**src/rtl/writeback_unit_if.sv**
```systemverilog
// Bundle of signals between the write-back stage and its neighbours:
// execute result handshake, data-bus load return, register file write
// port, and the decode operand/hazard path.
//   master : execute / memory / decode side (drives *_i, observes *_o)
//   slave  : writeback_unit
interface writeback_unit_if #(
  parameter int unsigned REG_WIDTH      = 32,
  parameter int unsigned REG_ADDR_WIDTH = 5
);
  logic                      Ex_Valid_i;
  logic                      Ex_Ready_o;
  logic [REG_ADDR_WIDTH-1:0] Ex_Rd_i;
  logic                      Ex_Wb_i;
  logic [REG_WIDTH-1:0]      Ex_Data_i;
  logic                      Ex_IsLoad_i;
  logic [2:0]                Ex_LoadType_i;
  logic [1:0]                Ex_ByteOff_i;
  logic                      Mem_Ack_i;
  logic [REG_WIDTH-1:0]      Mem_Data_i;
  logic                      Rf_We_o;
  logic [REG_ADDR_WIDTH-1:0] Rf_Rd_o;
  logic [REG_WIDTH-1:0]      Rf_Data_o;
  logic [REG_ADDR_WIDTH-1:0] Ra_Sel_i;
  logic [REG_ADDR_WIDTH-1:0] Rb_Sel_i;
  logic [REG_WIDTH-1:0]      Ra_i;
  logic [REG_WIDTH-1:0]      Rb_i;
  logic [REG_WIDTH-1:0]      Ra_o;
  logic [REG_WIDTH-1:0]      Rb_o;
  logic                      Raw_Hazard_o;
  logic                      Load_Busy_o;

  modport master (
    output Ex_Valid_i, Ex_Rd_i, Ex_Wb_i, Ex_Data_i, Ex_IsLoad_i,
           Ex_LoadType_i, Ex_ByteOff_i, Mem_Ack_i, Mem_Data_i,
           Ra_Sel_i, Rb_Sel_i, Ra_i, Rb_i,
    input  Ex_Ready_o, Rf_We_o, Rf_Rd_o, Rf_Data_o, Ra_o, Rb_o,
           Raw_Hazard_o, Load_Busy_o
  );

  modport slave (
    input  Ex_Valid_i, Ex_Rd_i, Ex_Wb_i, Ex_Data_i, Ex_IsLoad_i,
           Ex_LoadType_i, Ex_ByteOff_i, Mem_Ack_i, Mem_Data_i,
           Ra_Sel_i, Rb_Sel_i, Ra_i, Rb_i,
    output Ex_Ready_o, Rf_We_o, Rf_Rd_o, Rf_Data_o, Ra_o, Rb_o,
           Raw_Hazard_o, Load_Busy_o
  );
endinterface

```
**src/rtl/writeback_unit.sv**
```systemverilog
// Write-back stage of the Atom core. Accepts execute results over a
// valid/ready handshake, waits for load data, aligns/sign-extends loads
// and drives a registered register-file write. Reports RAW hazards to
// decode and, optionally, forwards the in-flight write onto operands.
// Ports:
//   Clk_i : clock, rising edge
//   Rst_i : synchronous active-high reset
//   bus   : writeback_unit_if.slave (execute, memory, rf write, decode)
// Build option:
//   WB_BYPASS_EN : forward Rf_Data_o onto Ra_o/Rb_o instead of stalling
//                  decode on a pending register-file write.
module writeback_unit #(
  parameter int unsigned REG_WIDTH      = 32,
  parameter int unsigned REG_ADDR_WIDTH = 5
) (
  input logic           Clk_i,
  input logic           Rst_i,
  writeback_unit_if.slave bus
);

  typedef enum logic {IDLE, LOAD_WAIT} state_t;

  state_t                    state_q, state_d;
  logic [REG_ADDR_WIDTH-1:0] pend_rd_q, pend_rd_d;
  logic                      pend_wb_q, pend_wb_d;
  logic [2:0]                pend_type_q, pend_type_d;
  logic [1:0]                pend_off_q, pend_off_d;
  logic                      we_q, we_d;
  logic [REG_ADDR_WIDTH-1:0] rd_q, rd_d;
  logic [REG_WIDTH-1:0]      data_q, data_d;

  logic [7:0]                ld_byte;
  logic [15:0]               ld_half;
  logic [REG_WIDTH-1:0]      ld_data;
  logic                      load_hz;

  always_ff @(posedge Clk_i) begin
    if (Rst_i) begin
      state_q     <= IDLE;
      pend_rd_q   <= '0;
      pend_wb_q   <= 1'b0;
      pend_type_q <= '0;
      pend_off_q  <= '0;
      we_q        <= 1'b0;
      rd_q        <= '0;
      data_q      <= '0;
    end else begin
      state_q     <= state_d;
      pend_rd_q   <= pend_rd_d;
      pend_wb_q   <= pend_wb_d;
      pend_type_q <= pend_type_d;
      pend_off_q  <= pend_off_d;
      we_q        <= we_d;
      rd_q        <= rd_d;
      data_q      <= data_d;
    end
  end

  // Load alignment: halves ignore off[0]; undefined funct3 acts as LW.
  always_comb begin
    ld_byte = '0;
    case (pend_off_q)
      2'd0:    ld_byte = bus.Mem_Data_i[7:0];
      2'd1:    ld_byte = bus.Mem_Data_i[15:8];
      2'd2:    ld_byte = bus.Mem_Data_i[23:16];
      default: ld_byte = bus.Mem_Data_i[31:24];
    endcase
    ld_half = pend_off_q[1] ? bus.Mem_Data_i[31:16] : bus.Mem_Data_i[15:0];
    case (pend_type_q)
      3'b000:  ld_data = {{(REG_WIDTH-8){ld_byte[7]}}, ld_byte};
      3'b001:  ld_data = {{(REG_WIDTH-16){ld_half[15]}}, ld_half};
      3'b100:  ld_data = {{(REG_WIDTH-8){1'b0}}, ld_byte};
      3'b101:  ld_data = {{(REG_WIDTH-16){1'b0}}, ld_half};
      default: ld_data = bus.Mem_Data_i;
    endcase
  end

  always_comb begin
    state_d     = state_q;
    pend_rd_d   = pend_rd_q;
    pend_wb_d   = pend_wb_q;
    pend_type_d = pend_type_q;
    pend_off_d  = pend_off_q;
    we_d        = 1'b0;
    rd_d        = rd_q;
    data_d      = data_q;
    case (state_q)
      IDLE: begin
        if (bus.Ex_Valid_i) begin
          if (bus.Ex_IsLoad_i) begin
            pend_rd_d   = bus.Ex_Rd_i;
            pend_wb_d   = bus.Ex_Wb_i;
            pend_type_d = bus.Ex_LoadType_i;
            pend_off_d  = bus.Ex_ByteOff_i;
            state_d     = LOAD_WAIT;
          end else begin
            we_d   = bus.Ex_Wb_i && (bus.Ex_Rd_i != '0);
            rd_d   = bus.Ex_Rd_i;
            data_d = bus.Ex_Data_i;
          end
        end
      end
      LOAD_WAIT: begin
        if (bus.Mem_Ack_i) begin
          we_d    = pend_wb_q && (pend_rd_q != '0);
          rd_d    = pend_rd_q;
          data_d  = ld_data;
          state_d = IDLE;
        end
      end
      default: state_d = IDLE;
    endcase
  end

  assign bus.Ex_Ready_o  = (state_q == IDLE);
  assign bus.Load_Busy_o = (state_q == LOAD_WAIT);
  assign bus.Rf_We_o     = we_q;
  assign bus.Rf_Rd_o     = rd_q;
  assign bus.Rf_Data_o   = data_q;

  assign load_hz = (state_q == LOAD_WAIT) && pend_wb_q && (pend_rd_q != '0) &&
                   ((pend_rd_q == bus.Ra_Sel_i) || (pend_rd_q == bus.Rb_Sel_i));

`ifdef WB_BYPASS_EN
  assign bus.Ra_o = (we_q && (rd_q == bus.Ra_Sel_i) && (bus.Ra_Sel_i != '0)) ? data_q : bus.Ra_i;
  assign bus.Rb_o = (we_q && (rd_q == bus.Rb_Sel_i) && (bus.Rb_Sel_i != '0)) ? data_q : bus.Rb_i;
  assign bus.Raw_Hazard_o = load_hz;
`else
  logic wr_hz;
  assign wr_hz = we_q && (rd_q != '0) &&
                 ((rd_q == bus.Ra_Sel_i) || (rd_q == bus.Rb_Sel_i));
  assign bus.Ra_o = bus.Ra_i;
  assign bus.Rb_o = bus.Rb_i;
  assign bus.Raw_Hazard_o = load_hz || wr_hz;
`endif

endmodule

```
**src/flat_wrapper.sv**
```systemverilog
// flat-port wrapper written by rule: the top's interface ports become plain ports
module writeback_unit_flat 
#(
  parameter int unsigned REG_WIDTH      = 32,
  parameter int unsigned REG_ADDR_WIDTH = 5
)
  (Clk_i, Rst_i, bus_Ex_Valid_i, bus_Ex_Rd_i, bus_Ex_Wb_i, bus_Ex_Data_i, bus_Ex_IsLoad_i, bus_Ex_LoadType_i, bus_Ex_ByteOff_i, bus_Mem_Ack_i, bus_Mem_Data_i, bus_Ra_Sel_i, bus_Rb_Sel_i, bus_Ra_i, bus_Rb_i, bus_Ex_Ready_o, bus_Rf_We_o, bus_Rf_Rd_o, bus_Rf_Data_o, bus_Ra_o, bus_Rb_o, bus_Raw_Hazard_o, bus_Load_Busy_o);
  writeback_unit_if #(.REG_WIDTH(REG_WIDTH), .REG_ADDR_WIDTH(REG_ADDR_WIDTH)) bus_i ();
  input logic Clk_i;
  input logic Rst_i;
  input wire logic [$bits(bus_i.Ex_Valid_i)-1:0] bus_Ex_Valid_i;
  input wire logic [$bits(bus_i.Ex_Rd_i)-1:0] bus_Ex_Rd_i;
  input wire logic [$bits(bus_i.Ex_Wb_i)-1:0] bus_Ex_Wb_i;
  input wire logic [$bits(bus_i.Ex_Data_i)-1:0] bus_Ex_Data_i;
  input wire logic [$bits(bus_i.Ex_IsLoad_i)-1:0] bus_Ex_IsLoad_i;
  input wire logic [$bits(bus_i.Ex_LoadType_i)-1:0] bus_Ex_LoadType_i;
  input wire logic [$bits(bus_i.Ex_ByteOff_i)-1:0] bus_Ex_ByteOff_i;
  input wire logic [$bits(bus_i.Mem_Ack_i)-1:0] bus_Mem_Ack_i;
  input wire logic [$bits(bus_i.Mem_Data_i)-1:0] bus_Mem_Data_i;
  input wire logic [$bits(bus_i.Ra_Sel_i)-1:0] bus_Ra_Sel_i;
  input wire logic [$bits(bus_i.Rb_Sel_i)-1:0] bus_Rb_Sel_i;
  input wire logic [$bits(bus_i.Ra_i)-1:0] bus_Ra_i;
  input wire logic [$bits(bus_i.Rb_i)-1:0] bus_Rb_i;
  output wire logic [$bits(bus_i.Ex_Ready_o)-1:0] bus_Ex_Ready_o;
  output wire logic [$bits(bus_i.Rf_We_o)-1:0] bus_Rf_We_o;
  output wire logic [$bits(bus_i.Rf_Rd_o)-1:0] bus_Rf_Rd_o;
  output wire logic [$bits(bus_i.Rf_Data_o)-1:0] bus_Rf_Data_o;
  output wire logic [$bits(bus_i.Ra_o)-1:0] bus_Ra_o;
  output wire logic [$bits(bus_i.Rb_o)-1:0] bus_Rb_o;
  output wire logic [$bits(bus_i.Raw_Hazard_o)-1:0] bus_Raw_Hazard_o;
  output wire logic [$bits(bus_i.Load_Busy_o)-1:0] bus_Load_Busy_o;
  assign bus_i.Ex_Valid_i = bus_Ex_Valid_i;
  assign bus_i.Ex_Rd_i = bus_Ex_Rd_i;
  assign bus_i.Ex_Wb_i = bus_Ex_Wb_i;
  assign bus_i.Ex_Data_i = bus_Ex_Data_i;
  assign bus_i.Ex_IsLoad_i = bus_Ex_IsLoad_i;
  assign bus_i.Ex_LoadType_i = bus_Ex_LoadType_i;
  assign bus_i.Ex_ByteOff_i = bus_Ex_ByteOff_i;
  assign bus_i.Mem_Ack_i = bus_Mem_Ack_i;
  assign bus_i.Mem_Data_i = bus_Mem_Data_i;
  assign bus_i.Ra_Sel_i = bus_Ra_Sel_i;
  assign bus_i.Rb_Sel_i = bus_Rb_Sel_i;
  assign bus_i.Ra_i = bus_Ra_i;
  assign bus_i.Rb_i = bus_Rb_i;
  assign bus_Ex_Ready_o = bus_i.Ex_Ready_o;
  assign bus_Rf_We_o = bus_i.Rf_We_o;
  assign bus_Rf_Rd_o = bus_i.Rf_Rd_o;
  assign bus_Rf_Data_o = bus_i.Rf_Data_o;
  assign bus_Ra_o = bus_i.Ra_o;
  assign bus_Rb_o = bus_i.Rb_o;
  assign bus_Raw_Hazard_o = bus_i.Raw_Hazard_o;
  assign bus_Load_Busy_o = bus_i.Load_Busy_o;
  writeback_unit #(.REG_WIDTH(REG_WIDTH), .REG_ADDR_WIDTH(REG_ADDR_WIDTH)) u_core (.Clk_i(Clk_i), .Rst_i(Rst_i), .bus(bus_i));
endmodule
```
**config.mk**
```make
export PLATFORM = asap7
export DESIGN_NAME = writeback_unit_flat
export DESIGN_NICKNAME = d
export VERILOG_FILES = /design/src/rtl/writeback_unit_if.sv /design/src/rtl/writeback_unit.sv /design/src/flat_wrapper.sv
export SDC_FILE = /design/constraint.sdc
export NUM_CORES = 1
export LEC_CHECK = 0
export ABC_AREA = 0
export ABC_CLOCK_PERIOD_IN_PS = 380
export BUFFER_PORTS_ARGS = -buffer_cell BUFx2_ASAP7_75t_R
export CORE_ASPECT_RATIO = 1.2
export CORE_MARGIN = 0.75
export CORE_UTILIZATION = 49
export CORNER = BC
export DETAILED_ROUTE_END_ITERATION = 7
export GPL_TIMING_DRIVEN = 1
export PLACE_DENSITY = 0.91
export RECOVER_POWER = 100
export SLEW_MARGIN = 10
export SYNTH_ARGS = -nofsm -noshare
export SYNTH_HDL_FRONTEND = slang
export SYNTH_SLANG_ARGS = --single-unit
```
**constraint.sdc**
```tcl
# times in ps, capacitances in fF
create_clock -name Clk_i -period 380 [get_ports Clk_i]
set_input_delay 38 -clock Clk_i [delete_from_list [all_inputs] [get_ports Clk_i]]
set_output_delay 38 -clock Clk_i [all_outputs]
set_load 0.5 [all_outputs]
```
==> flow_metrics.tcl, run 1 <==
set metrics [dict create \
    outcome "finished, final reports clean" \
    critPathArrivalTime_ps 336 \
    fmax_mhz 3420 \
    postCtsHoldBufs 0 \
    nFillCells 554 \
    io_pins 259 \
    clock-root-buffer "BUFx4" \
    die_x_um 11.1 \
    finalHoldWorstSlack_ps 3.42 \
    worst-path-buf-inv 1 \
    die_y_um 13.0 \
    netlist_instances 474 \
    worstHoldPathType "input port to flop" \
    gp_congestion 0.635 \
    first_pass_iters 4 \
    numCtsBuffers 5 \
    die_area_um2 145 \
    cts_setup_buffers 0 \
    rows 42 \
    syn2layout_area_growth_pct 9.78 \
    syn_avg_cell_area_um2 0.114 \
    slowest_stage "DFFHQNx1" \
    grt.m4_usage 0.0403 \
    maxCapViolations 0 \
    yosysSeqAreaShare 0.269 \
    core-area_um2 108 \
    p_leak_nw 36.0 \
    place_ws_ps 121 \
    p_int_w 0.000351 \
    crit_chain "INVx1, AO21x1, AO22x2, AO221x1, AO32x1" \
    grt_pass1_wl_um 2000 \
    wl_m2_um 362 \
    timing.setup.tns_ps 0 \
    grtUsagem3 0.220 \
    setup_viol 0 \
    relSlewSlack 0.480 \
    most-common-layout-cells "134 x BUFx2, 52 x AO21x1, 50 x DFFHQNx1, 48 x INVx1, 41 x OA21x2" \
    io_buffer_count 130 \
    drive_above_1_share 0.482 \
    finalWorstSetupSlack_ps 87.5 \
    grt_start_max_net_pins 40 \
    cts_resized 0 \
    seq_power_share 0.462 \
    yosysUniqueCellTypes 30 \
    path_max_fanout 25 \
    clock_skew_ps 2.09 \
    synth.cell_area_um2 54.3 \
    nNetsFinal 667 \
    diodes 0 \
    fin_crit_ps 292 \
    postPlaceCellArea_um2 58.9 \
    powerDensity_nw_per_um2 8430 \
    grt-busiest-layer "M3" \
    num_vias 4735 \
    required_ps 424 \
    use_m2 0.198 \
    cts.reportedPaths.clkPinSlew_ps 20 \
    stdcell_area_um2 59.6 \
    rsz0062_at_grt "no" \
    cp_top_family "compound AO/OA/AOI/OAI gates" \
    cts_tree "done" \
    syn_nets 628 \
    antenna_left 0 \
    critPathLaunchType "flop" \
    dp_hpwl_um 1060 \
    worst_pin_slew_ps 167 \
    totalWireLength_um 1340 \
    wl_m3_um 616 \
    slowest_delay_ps 74 \
    drcViolationCount 0 \
    p_switching_w 0.000151 \
    cp-end-kind "flop" \
    p_clk_frac 0.207 \
    grt_usage 0.108 \
    grt_pass1_vias 4334 \
    htreeDepth 2 \
    layout_commonest_cell "BUFx2" \
    vdd.ir_drop.worst_uv 2800 \
    share_comb_of_total_power 0.331 \
    cts_max_path_buffers 2 \
    yosys_warnings 1 \
    start_util 0.501 \
    synth_seq_cells 50 \
    post-route-period-util 0.770 \
    crit_type "flop to flop" \
    hold_violations 0 \
    viasPerCell 7.92 \
    p_sw_frac 0.301 \
    insertion_delay_ps 43 \
    wl_m4_um 201 \
    drtIter0Drc 116 \
    final_core_util 0.550 \
    timing.reg2reg.setup_slack_ps 88 \
    wire_per_inst_um 2.24 \
    grt-ovfl-total 0 \
    cts_sinks 50 \
    slew_violations 0 \
]
state kept, by name, indices dropped and copies added, names as in the netlist:
register and cells:
u_core.bus.Rf_Data_o 32, u_core.bus.Rf_Rd_o 5, u_core.pend_rd_q 5, u_core.pend_type_q 3, u_core.pend_off_q 2, u_core.bus.Load_Busy_o 1
u_core.bus.Rf_We_o 1, u_core.pend_wb_q 1
cell usage after synthesis:
cell type	number	area, µm²
XNOR2x2	20	3.21
OR4x1	3	0.306
OR5x1	5	0.583
OR2x2	4	0.350
AO21x2	1	0.102
DFFHQNx1	50	14.6
BUFx3	2	0.175
AO22x1	3	0.394
OAI21x1	1	0.117
AND5x1	1	0.117
AOI21x1	2	0.233
INVx1	47	2.06
NAND2x1	18	1.57
BUFx2	97	7.07
BUFx6f	2	0.292
AND3x1	12	1.05
AO22x2	2	0.292
AOI221x1	1	0.204
AOI22x1	1	0.146
OA21x2	41	4.18
AO221x1	28	4.08
INVx2	1	0.0583
OA211x2	22	2.57
AND2x4	1	0.146
AO32x1	28	3.27
AND2x2	18	1.57
AO21x1	51	4.46
AND4x1	2	0.204
OR3x1	8	0.700
NOR2x1	2	0.175
worst paths after layout:
check / from / endpoint / cells after the start
setup / recovery: u_core.pend_off_q[1] / u_core.bus.Rf_Data_o[10] / 5
hold / removal: Rst_i / u_core.bus.Rf_We_o / 2
setup reg to reg: u_core.pend_off_q[1] / u_core.bus.Rf_Data_o[10] / 5
hold reg to reg: u_core.bus.Rf_Data_o[1] / u_core.bus.Rf_Data_o[1] / 1
kinds of logic after synthesis:
family,count (synthesis),share of synthesized area
xor gates and xnor gates,20,0.0591
buffers and inverters,149,0.178
AOI/OAI and AO/OA,181,0.369
and+or+nand+nor,74,0.125
DFF,50,0.269
stage by stage:
| stage | instances | total power [W] |
|---|---|---|
| floorplan | 474 | 0.000376 |
| global placement | 590 | 0.000402 |
| detailed placement | 590 | 0.000404 |
| CTS | 598 | 0.000501 |
| global route | 598 | 0.000514 |
| finish | 598 | 0.000502 |
metal layers:
metal	vias to the layer above	part of all wire
M7	-	0
M4	235	0.15
M1	1721	-
M3	473	0.46
M6	0	0.0022
M5	14	0.12
M2	2292	0.27
power groups by stage:
stage / Sequential [W] / Clock (W) / Combinational (W)
after floorplan: 0.000233 / 0 / 0.000143
after global routing: 0.000233 / 0.000109 / 0.000173
after CTS: 0.000232 / 0.000104 / 0.000165
after detailed placement: 0.000240 / 0 / 0.000165
after global placement: 0.000239 / 0 / 0.000162
final: 0.000232 / 0.000104 / 0.000166
area by class of cell:
cell class | instances | area, µm² | share of cell area
Multi-Input combinational cell | 275 | 30.0 | 0.504
Sequential cell | 50 | 14.6 | 0.245
Timing Repair Buffer | 133 | 9.71 | 0.163
Tap cell | 84 | 2.45 | 0.0411
Inverter | 48 | 2.10 | 0.0352
Clock buffer | 7 | 0.656 | 0.0110
Clock inverter | 1 | 0.0729 | 0.00122
Note: power is estimated with default switching activity, not from simulation.
==> run 2: changes to the inputs <==
- ABC_CLOCK_PERIOD_IN_PS: 380 -> 280
- CORE_UTILIZATION: 49 -> 46
- PLACE_DENSITY: 0.91 -> 0.86
- clock period: 380 -> 280 ps (I/O delays scaled with it)
==> run 2 against run 1 <==
Effect of this change:
- sequential share of layout area is 0.36 points lower
- maximum frequency is 18% higher
- first-iteration DRC count increased by 52%
- via count is 2.2% lower
- non-clock buffer count rose by 7
- register-to-register slack worse by 55 ps
- global-route usage decreased by 0.62 points
- clock skew rose by 0.60 ps
- power grew 42%
- design area increased by 1.5%
- worst setup slack got worse by 55 ps
- largest power group unchanged
==> flow_metrics.tcl, run 2 (same netlist as run 1, synthesis figures left out) <==
set metrics [dict create \
    worst_pin_slew_ps 173 \
    slowest_delay_ps 68 \
    slew_violations 0 \
    drcViolationCount 0 \
    outcome "finished, final reports clean" \
    layout_commonest_cell "BUFx2" \
    seq_power_share 0.437 \
    htreeDepth 2 \
    num_vias 4632 \
    insertion_delay_ps 44 \
    die_y_um 13.4 \
    relSlewSlack 0.458 \
    grt_pass1_wl_um 2040 \
    nNetsFinal 674 \
    p_clk_frac 0.238 \
    p_sw_frac 0.302 \
    clock-root-buffer "BUFx4" \
    reg2reg_from "u_core.pend_off_q[1]" \
    grt-ovfl-total 0 \
    place_ws_ps 34.2 \
    io_pins 259 \
    path_max_fanout 25 \
    final_cells 607 \
    rsz0062_at_grt "no" \
    grt_start_max_net_pins 42 \
    cts_tree "done" \
    timing.critical_path.from "u_core.pend_off_q[1]" \
    p_switching_w 0.000215 \
    rows 43 \
    numCtsBuffers 5 \
    totalWireLength_um 1330 \
    syn2layout_area_growth_pct 11.4 \
    share_comb_of_total_power 0.325 \
    drive_above_1_share 0.493 \
    clock_skew_ps 2.70 \
    antenna_left 0 \
    die_area_um2 153 \
    timing.reg2reg.setup_slack_ps 32 \
    critPathArrivalTime_ps 293 \
    largest_reg_flops 32 \
    hp-start "bus_Ex_ByteOff_i[0]" \
    core-area_um2 115 \
    fmax_mhz 4040 \
    crit_type "flop to flop" \
    cts_sinks 50 \
    hold_violations 0 \
    fin_crit_ps 248 \
    maxCapViolations 0 \
    drtIter0Drc 176 \
    p_leak_nw 36.9 \
    grt_pass1_vias 4341 \
    gp_congestion 0.611 \
    worstHoldPathType "input port to flop" \
    cts_setup_buffers 0 \
    cts_max_path_buffers 2 \
    powerDensity_nw_per_um2 11800 \
    grt_usage 0.102 \
    critPathLaunchType "flop" \
    post-route-period-util 0.884 \
    vdd.ir_drop.worst_uv 4100 \
    die_x_um 11.4 \
    setup_viol 0 \
    required_ps 325 \
    timing.setup.tns_ps 0 \
    diodes 0 \
    cp-end-kind "flop" \
    crit_chain "INVx2, AO21x2, AO22x2, OR3x1, AO32x1" \
    wire_per_inst_um 2.18 \
    p_int_w 0.000497 \
    first_pass_iters 4 \
    dp_hpwl_um 1030 \
    cts.reportedPaths.clkPinSlew_ps 23 \
    most-common-layout-cells "133 x BUFx2, 51 x AO21x1, 50 x DFFHQNx1, 47 x INVx1, 41 x OA21x2" \
    finalWorstSetupSlack_ps 32.4 \
    post-place-cells 598 \
    cts_resized 0 \
    p_total_w 0.000712 \
    io_buffer_count 130 \
    start_util 0.473 \
    slowest_stage "DFFHQNx1" \
    viasPerCell 7.63 \
    nFillCells 594 \
]
[run 2: worst paths after layout]
kind / cells past startpoint / end
setup reg to reg: 5 / u_core.bus.Rf_Data_o[7]
setup / recovery: 5 / u_core.bus.Rf_Data_o[7]
hold reg to reg: 2 / u_core.bus.Rf_Data_o[20]
hold / removal: 2 / u_core.pend_off_q[0]
[run 2: worst max-delay path: cells and delay by family (launching register included)]
kind                   cells  cell delay, ps
AOI/OAI and AO/OA          3             110
buffers and inverters      1              33
DFF                        1              68
and+or+nand+nor            1              29
[run 2: routing by layer]
| layer | track usage | vias up | wire [µm] |
|---|---|---|---|
| M1 | - | 1735 | - |
| M2 | 0.203 | 2307 | 408 |
| M3 | 0.209 | 385 | 633 |
| M4 | 0.0286 | 163 | 168 |
| M5 | 0.0443 | 42 | 98 |
| M6 | 0.0154 | 0 | 15 |
| M7 | 0 | - | 0 |
[run 2: metrics by stage]
stage / util / hold slack (ps) / instance area, µm²
floorplan: - / 22.7 / 54.3
global placement: 0.519 / 41.6 / 59.5
detailed placement: 0.519 / 41.6 / 59.5
CTS: 0.527 / 0.961 / 60.5
global route: 0.527 / 0.0851 / 60.5
finish: 0.527 / 1.84 / 60.5
[run 2: power groups by stage]
stage	logic [W]	registers [W]	clock network (W)
floorplan	0.000194	0.000317	0
global placement	0.000227	0.000322	0
detailed placement	0.000230	0.000322	0
CTS	0.000231	0.000312	0.000170
global route	0.000241	0.000313	0.000176
finish	0.000232	0.000312	0.000169
[run 2: area by class of cell]
| type | count | area, µm² | area share |
|---|---|---|---|
| inverter | 48 | 2.11 | 0.0350 |
| timing repair buffer | 140 | 10.3 | 0.170 |
| clock buffer | 6 | 0.744 | 0.0123 |
| tap | 86 | 2.51 | 0.0415 |
| multi-input combinational | 275 | 30.0 | 0.497 |
| clock inverter | 2 | 0.190 | 0.00313 |
| sequential | 50 | 14.6 | 0.241 |
[run 2: repair_timing]
item	4_1_cts	5_1_grt
endpoints found under the setup margin	0	0
hold endpoints to repair	3	0
hold buffers	1	0
==> run 3: changes to the inputs <==
- ABC_CLOCK_PERIOD_IN_PS: 280 -> 250
- clock period: 280 -> 250 ps (I/O delays scaled with it)
==> run 3 against run 2 <==
Effect of this change:
- non-clock buffer count grew 15
- sequential cell count is the same
- worst setup slack lost 11 ps
- power rose by 10%
- die area unchanged
- clock skew increased by 0.47 ps
- worst hold slack worse by 0.11 ps
- clock-buffer cell count is the same
- critical path depth stayed put
- design area up 2.1%
- combinational power rose by 14%
- wire length grew 0.68%
- largest cell class unchanged
- highest routed layer unchanged
==> flow_metrics.tcl, run 3 (same netlist as run 1, synthesis figures left out) <==
set metrics [dict create \
    antenna_left 0 \
    numCtsBuffers 5 \
    grt_pass1_vias 4466 \
    post-route-period-util 0.914 \
    timing.rr.end "u_core.bus.Rf_Data_o[13]" \
    wl_m3_um 642 \
    timing.reg2reg.setup_slack_ps 27 \
    slowest_delay_ps 56 \
    cts_max_path_buffers 2 \
    path_max_fanout 5 \
    p_leak_nw 37.6 \
    grt_start_max_net_pins 42 \
    nFillCells 584 \
    wl_m2_um 410 \
    cts_tree "done" \
    first_pass_iters 4 \
    clock-root-buffer "BUFx4" \
    critPathArrivalTime_ps 204 \
    die_y_um 13.4 \
    r2r_cells 5 \
    io_buffer_count 130 \
    wl_m4_um 161 \
    gp_congestion 0.620 \
    slowest_stage "DFFHQNx1" \
    cts_resized 0 \
    most-common-layout-cells "144 x BUFx2, 51 x AO21x1, 50 x DFFHQNx1, 47 x INVx1, 41 x OA21x2" \
    maxCapViolations 0 \
    hold_violations 0 \
    syn2layout_area_growth_pct 13.7 \
    reg2reg_from "u_core.pend_off_q[1]" \
    totalWireLength_um 1330 \
    cts.reportedPaths.clkPinSlew_ps 23 \
    cp-end-kind "output port" \
    worstHoldPathType "input port to flop" \
    die_x_um 11.4 \
    regArea_um2 14.6 \
    rows 43 \
    slew_violations 0 \
    largest_reg_flops 32 \
    vdd.ir_drop.worst_uv 3990 \
    die_area_um2 153 \
    drtIter0Drc 157 \
    crit_chain "XNOR2x2, OR5x1, AO21x1, NAND2x1, BUFx2" \
    worst_pin_slew_ps 134 \
    diodes 0 \
    start_util 0.473 \
    rsz0062_at_grt "no" \
    drive_above_1_share 0.509 \
    postPlaceCellArea_um2 59.8 \
    drcViolationCount 0 \
    cts_setup_buffers 0 \
    dp_hpwl_um 1060 \
    timing.setup.tns_ps 0 \
    num_vias 4726 \
    fmax_mhz 4380 \
    stdcell_area_um2 61.7 \
    nNetsFinal 689 \
    crit_path_end "bus_Raw_Hazard_o" \
    outcome "finished, final reports clean" \
    critPathLaunchType "flop" \
    wire_per_inst_um 2.14 \
    multi_input_area_um2 30.0 \
    clock_skew_ps 3.17 \
    required_ps 225 \
    core-area_um2 115 \
    htreeDepth 2 \
    p_total_w 0.000785 \
    fin_crit_ps 229 \
    layout_commonest_cell "BUFx2" \
    grt_pass1_wl_um 2080 \
    io_pins 259 \
    crit_type "flop to output port" \
    timing.critical_path.from "u_core.pend_rd_q[1]" \
    viasPerCell 7.60 \
    powerDensity_nw_per_um2 12700 \
    grt_usage 0.103 \
    cts_sinks 50 \
    relSlewSlack 0.582 \
    grt-ovfl-total 0 \
    insertion_delay_ps 45 \
    final_core_util 0.538 \
    setup_viol 0 \
]
-- run 3: changes by cell type in the layout (fill, tap and decap cells not counted) --
| cell | delta |
|---|---|
| BUFx4f | +1 |
| AO22x2 | +1 |
| INVx6 | -1 |
| AO22x1 | -1 |
| CKINVDCx5p33 | +1 |
| BUFx12 | -1 |
| BUFx3 | +4 |
| BUFx2 | +11 |
-- run 3: power by group --
group          switching (W)  leakage, nW  internal [W]
Clock               0.000107        0.610     0.0000642
Sequential         0.0000183         8.14      0.000330
Combinational       0.000116         28.9      0.000149
-- run 3: timing repair --
action,in CTS,in global routing
hold buffers,9,4
endpoints found under the setup margin,0,0
endpoints found under the hold margin,10,4
-- run 3: layout make-up --
type	instances	share of cell area
clock buffers	6	0.0102
clock inverters	2	0.00638
inverters	48	0.0343
multi-input cells	275	0.487
flip-flops and latches	50	0.236
well taps	86	0.0406
repair buffers	155	0.186
-- run 3: how the worst min path moves through the flow --
stage / slack (ps) / end / cells past startpoint / start
after global placement: 39 / u_core.bus.Rf_We_o / 2 / Rst_i
final: 2 / u_core.pend_rd_q[0] / 2 / bus_Ex_Rd_i[0]
after global routing: 0.08 / u_core.pend_rd_q[0] / 2 / bus_Ex_Rd_i[0]
after CTS: 0.06 / u_core.pend_rd_q[2] / 2 / bus_Ex_Rd_i[2]
after detailed placement: 39 / u_core.bus.Rf_We_o / 2 / Rst_i
after floorplan: 20 / u_core.bus.Rf_We_o / 1 / Rst_i
-- run 3: metrics by stage --
stage / hold WS [ps] / cells / worst slack [ps]
3_5_place_dp: 38.8 / 601 / 26.6
2_1_floorplan: 19.7 / 474 / 66.0
3_3_place_gp: 38.5 / 601 / 30.7
6_report: 1.73 / 622 / 21.5
5_1_grt: 0.0812 / 622 / 12.0
4_1_cts: 0.0633 / 618 / 21.0
-- run 3: metal layers --
metal  part of all wire  GRT usage
M2                 0.31      0.198
M3                 0.48      0.212
M4                 0.12     0.0324
M5                0.078     0.0502
M6                0.012     0.0154
M7                    0          0
-- run 3: critical path: cells and delay by family, from the launching register on --
family / cells / cell delay, ps
compound gates: 1 / 17
xor+xnor: 1 / 30
buf+inv: 1 / 13
flops: 1 / 56
simple gates: 2 / 41
